## src/rtl/pipe_adder.sv

```systemverilog
// Pipelined WIDTH-bit add/subtract split into STAGES carry-chained slices with a valid/ready stream.
// Optional overflow flag output is enabled by defining PIPE_ADDER_OVF_EN.
module pipe_adder #(
  parameter int WIDTH  = 8,
  parameter int STAGES = 2,
  parameter bit SIGNED = 1'b0
) (
  input  logic             clk,
  input  logic             rst_n,
  input  logic             in_valid,
  output logic             in_ready,
  input  logic [WIDTH-1:0] a,
  input  logic [WIDTH-1:0] b,
  input  logic             op_sub,
  output logic             out_valid,
  input  logic             out_ready,
  output logic [WIDTH:0]   sum,
  output logic [15:0]      txn_count
`ifdef PIPE_ADDER_OVF_EN
  ,
  output logic             ovf
`endif
);

  localparam int unsigned SW = WIDTH / STAGES;
  localparam int unsigned XW = WIDTH + 1;

  // Each register level holds the operands entering its slice, the result bits
  // finished so far and the carry into its slice; the slice adder sits after it.
  logic [XW-1:0] opa_q [STAGES];
  logic [XW-1:0] opb_q [STAGES];
  logic [XW-1:0] res_q [STAGES];
  logic          cy_q  [STAGES];
  logic          v_q   [STAGES];
  logic          adv   [STAGES];
  logic [XW-1:0] res_d [STAGES];
  logic          cy_d  [STAGES];

  logic [XW-1:0] a_ext;
  logic [XW-1:0] b_mod;

  always_comb begin
    a_ext = SIGNED ? {a[WIDTH-1], a} : {1'b0, a};
    b_mod = (SIGNED ? {b[WIDTH-1], b} : {1'b0, b}) ^ {XW{op_sub}};
  end

  always_comb begin
    logic [XW-1:0] mask;
    logic [XW-1:0] t;
    logic [XW-1:0] t_hi;
    int unsigned   lo;
    int unsigned   hi_x;
    for (int unsigned i = 0; i < STAGES; i++) begin
      res_d[i] = '0;
      cy_d[i]  = 1'b0;
    end
    for (int unsigned i = 0; i < STAGES; i++) begin
      lo   = i * SW;
      hi_x = (i == STAGES - 1) ? XW : lo + SW;
      // Masked operands leave zeros below the slice, so the carry lands exactly at bit lo.
      mask = (XW'(1) << hi_x) - (XW'(1) << lo);
      t    = (opa_q[i] & mask) + (opb_q[i] & mask) + (XW'(cy_q[i]) << lo);
      t_hi = t >> hi_x;
      res_d[i] = (res_q[i] & ~mask) | (t & mask);
      cy_d[i]  = t_hi[0];
    end
  end

  always_comb begin
    for (int unsigned i = 0; i < STAGES; i++) adv[i] = 1'b0;
    adv[STAGES-1] = v_q[STAGES-1] & out_ready;
    for (int unsigned j = 1; j < STAGES; j++) begin
      adv[STAGES-1-j] = v_q[STAGES-1-j] & (!v_q[STAGES-j] | adv[STAGES-j]);
    end
  end

  always_comb begin
    in_ready  = !v_q[0] | adv[0];
    out_valid = v_q[STAGES-1];
    sum       = res_d[STAGES-1];
  end

`ifdef PIPE_ADDER_OVF_EN
  always_comb begin
    ovf = SIGNED ? (sum[WIDTH] ^ sum[WIDTH-1]) : sum[WIDTH];
  end
`endif

  always_ff @(posedge clk) begin
    if (!rst_n) begin
      for (int unsigned i = 0; i < STAGES; i++) begin
        v_q[i]   <= 1'b0;
        opa_q[i] <= '0;
        opb_q[i] <= '0;
        res_q[i] <= '0;
        cy_q[i]  <= 1'b0;
      end
      txn_count <= '0;
    end else begin
      if (out_valid && out_ready) txn_count <= txn_count + 16'd1;
      if (in_ready) begin
        v_q[0] <= in_valid;
        if (in_valid) begin
          opa_q[0] <= a_ext;
          opb_q[0] <= b_mod;
          res_q[0] <= '0;
          cy_q[0]  <= op_sub;
        end
      end
      for (int unsigned i = 1; i < STAGES; i++) begin
        if (!v_q[i] || adv[i]) begin
          v_q[i] <= v_q[i-1];
          if (v_q[i-1]) begin
            opa_q[i] <= opa_q[i-1];
            opb_q[i] <= opb_q[i-1];
            res_q[i] <= res_d[i-1];
            cy_q[i]  <= cy_d[i-1];
          end
        end
      end
    end
  end

endmodule

```

## config.mk

```make
export PLATFORM = ihp-sg13g2
export DESIGN_NAME = pipe_adder
export DESIGN_NICKNAME = d
export VERILOG_FILES = /design/src/rtl/pipe_adder.sv
export SDC_FILE = /design/constraint.sdc
export NUM_CORES = 1
export LEC_CHECK = 0
export ABC_AREA = 1
export BUFFER_PORTS_ARGS = -buffer_cell sg13g2_buf_2
export CAP_MARGIN = 20
export CORE_MARGIN = 20
export CORE_UTILIZATION = 50
export DETAILED_ROUTE_END_ITERATION = 10
export PLACE_DENSITY = 0.74
export SYNTH_ARGS = -nofsm -noshare
export SYNTH_HDL_FRONTEND = slang
export SYNTH_SLANG_ARGS = --single-unit
export TNS_END_PERCENT = 5
```

## constraint.sdc

```tcl
create_clock -name clk -period 1.55 [get_ports clk]
set_clock_uncertainty 0.1 [all_clocks]
set_input_delay 0.0775 -clock clk [delete_from_list [all_inputs] [get_ports clk]]
set_output_delay 0.0775 -clock clk [all_outputs]
set_load 0.01 [all_outputs]
```

==> out/metrics.cfg <==
[detailed_routing]
num_vias = 2010
wl_cell_um = 18.2
drc = 0
drtPass1Iterations = 4
via_per_inst = 4.86
drt-initial-drc-count = 84
wl_um = 7530
ant_nets = 0

[place]
portBuffers = 47
place_hpwl_um = 5750
dp_cells = 374
place_congestion = 0.515

[logic_synthesis]
synth-seq-area-share_pct = 54.5
post-synth-top-area-fraction_pct = 54.5
synthTopCellsByCount = sg13g2_dfrbpq_1, sg13g2_inv_1, sg13g2_o21ai_1
synth_seq_cells = 49
synth-main-ff-cell = sg13g2_dfrbpq_1
netlist.top_cell.by_area = sg13g2_dfrbpq_1
yosys.cell_count.top_type = sg13g2_dfrbpq_1
syn-mean-instance-area_sq_um = 15.6
yosys_warnings = 1
ys_top_cells_by_area = sg13g2_dfrbpq_1, sg13g2_o21ai_1, sg13g2_nand2_1
mappedNetlistArea_sq_mm = 0.00441
syn_inst = 282
yosysUniqueCellTypes = 22

[clock_network]
tritoncts = built
clkSinkCount = 49
path_clk_slew_ns = 0.05
max-clock-path-buffers = 2
htree_levels = 3
numCtsBuffers = 9
insertion_delay_to_the_later_sink_of_the_worst_skew_pair_ns = 0.23
cts_root_buffer = sg13g2_buf_4

[global_routing]
grt_start_max_net_pins = 9
grt_antenna_before_repair = 0
grt_remaining_overflow = 0
groute.usage.overall_pct = 6.01
grt_first_pass_wirelength_um = 12000
grt_pass1_vias = 2083

[sta]
timing_hold_violations_final = 0
fin_crit_share_pct = 95.2
tightestPinTransition_ns = 0.245
timing_max_transition_violations_final = 0
max_fanout_violation_count = 0
rsz0062_at_grt = true
final_period_minus_worst_setup_slack_ns = 1.48
timing.fmax_mhz = 677
setup_total_negative_slack_ns = 0
final-setup-viol-count = 0
relSlewSlack_pct = 90.2

[setup_path]
worst_reg2reg_setup_slack_ns = 0.07
critical_path_required_ns = 1.56
crit_end = txn_count[15]
worst-endpoint-arrival_ns = 1.49
timing_worst_setup_path_type = register to register
critPathMaxFanout = 4
worstReg2RegEnd = txn_count[15]
worst_r2r_path_depth = 11
critPathLaunch = v_q[0][1]
cp-start-kind = register
timing.rr.start = v_q[0][1]
timing.critical_path.to_type = register

[floorplanning]
well_tap_count = 0
ios = 48
initial_core_util_pct = 51.9
core_sq_mm = 0.00849
row_count = 24
die_area_sq_mm = 0.0179
chipHeight_um = 134
floorplan.die.width_um = 134

[worst_hold_path]
hold_class = input port to register

[final_layout]
antenna-diode-count = 0
area_growth_syn_to_layout_pct = 28.9
fin_nets = 430
drive_above_1_share_pct = 17.9
final.fill_count = 437
final_cell_count_no_fill = 414

[power_and_ir_drop]
p_leak_nw = 205
power.density_mw_per_mm2 = 443
vdd_ir_drop_max_mv = 4.15

[status]
outcome = completed

[job]
drv.max_cap_violation_count = 0

-- through the flow --
step | utilization, % | cell area (sq um) | hold slack, ns | power (W) | setup slack, ns
final | 66.9 | 5680 | 0.0139 | 0.00251 | 0.0737
after global routing | 66.9 | 5680 | 0.00621 | 0.00260 | -0.0468
after CTS | 66.3 | 5630 | 0.00448 | 0.00253 | 0.00591
after detailed placement | 60.8 | 5160 | 0.145 | 0.00200 | -0.0238
after global placement | 60.8 | 5160 | 0.145 | 0.00199 | 0.0531
after floorplan | - | 4760 | 0.0769 | 0.00194 | 0.108
-- registers in the layout, summed over array words and instances, names as in the netlist --
register / count
res_q: 4
v_q: 2
txn_count: 16
cy_q: 1
opb_q: 14
opa_q: 12
-- cells in the final DEF, fill, tap and decap left out, types with 3 or more instances in the layout --
master                netlist  routed
sg13g2_dfrbpq_1            49      45
sg13g2_nand2_1             33      33
sg13g2_nand4_1              4       4
sg13g2_buf_1               17      18
sg13g2_nand3_1             13      13
sg13g2_a21oi_1              3       3
sg13g2_tiehi                1      49
sg13g2_nor2_1              20      19
sg13g2_inv_1               42      49
sg13g2_buf_2                0      49
sg13g2_dfrbpq_2             0       4
sg13g2_nor3_1              14      14
sg13g2_xnor2_1             13      13
sg13g2_dlygate4sd3_1        0      18
sg13g2_nand2b_1             6       6
sg13g2_nor2b_2              3       3
sg13g2_nor2b_1              3       3
sg13g2_buf_4                0       9
sg13g2_nand2_2              3       3
sg13g2_xor2_1              11      11
sg13g2_o21ai_1             41      41
-- routing by layer --
layer	wire length, um	track usage (%)	vias to the layer above
Metal2	4430	16.6	838
Metal4	155	0	0
Metal3	2950	8.47	36
Metal5	0	0	-
Metal1	-	-	1136
-- critical path: stages (launching register included) --
cell             delay (ns)
sg13g2_dfrbpq_2        0.21
sg13g2_nand2_2         0.07
sg13g2_inv_2           0.05
sg13g2_nand4_1         0.11
sg13g2_buf_2           0.11
sg13g2_nor3_2          0.09
sg13g2_nand4_1         0.11
sg13g2_buf_2           0.12
sg13g2_nor3_2          0.13
sg13g2_nand3_1         0.15
sg13g2_nand2b_2        0.05
sg13g2_nor2b_2         0.09
-- repair_timing --
item | CTS | global route
pin swaps | 1 | 3
setup buffers | 1 | 5
endpoints found under the hold margin | 18 | 0
gates resized for setup | 0 | 5
setup endpoints to repair | 2 | 6
hold buffers | 18 | 0
-- how the worst min path moves through the flow --
stage	startpoint	to	slack, ns	cells past startpoint
final	op_sub	opb_q[0][7]	0.01	3
after global routing	op_sub	opb_q[0][7]	0.006	3
after CTS	op_sub	opb_q[0][7]	0.004	3
after detailed placement	a[1]	opa_q[0][1]	0.14	3
after global placement	a[6]	opa_q[0][6]	0.14	3
after floorplan	a[0]	opa_q[0][0]	0.08	2
-- cell families after synthesis --
family	synth area share (%)
other cells	0.165
buf+inv	8.15
simple gates	20.3
compound gates	9.06
xor+xnor	7.90
flops	54.5
-- cell type report --
type	instances	area, sq um	share of cell area, %
flip-flops and latches	49	2410	42.4
multi-input cells	172	1640	28.9
clock inverters	7	38.1	0.671
repair buffers	85	869	15.3
clock buffers	9	131	2.30
inverters	43	236	4.15
tie cells	49	356	6.26
-- power by group --
group          total [W]  internal [W]  switching [W]
clock network   0.000508      0.000228       0.000280
registers        0.00180       0.00178      0.0000220
logic           0.000209      0.000100       0.000109
total            0.00251       0.00210       0.000411
Note: power is estimated with default switching activity, not from simulation.
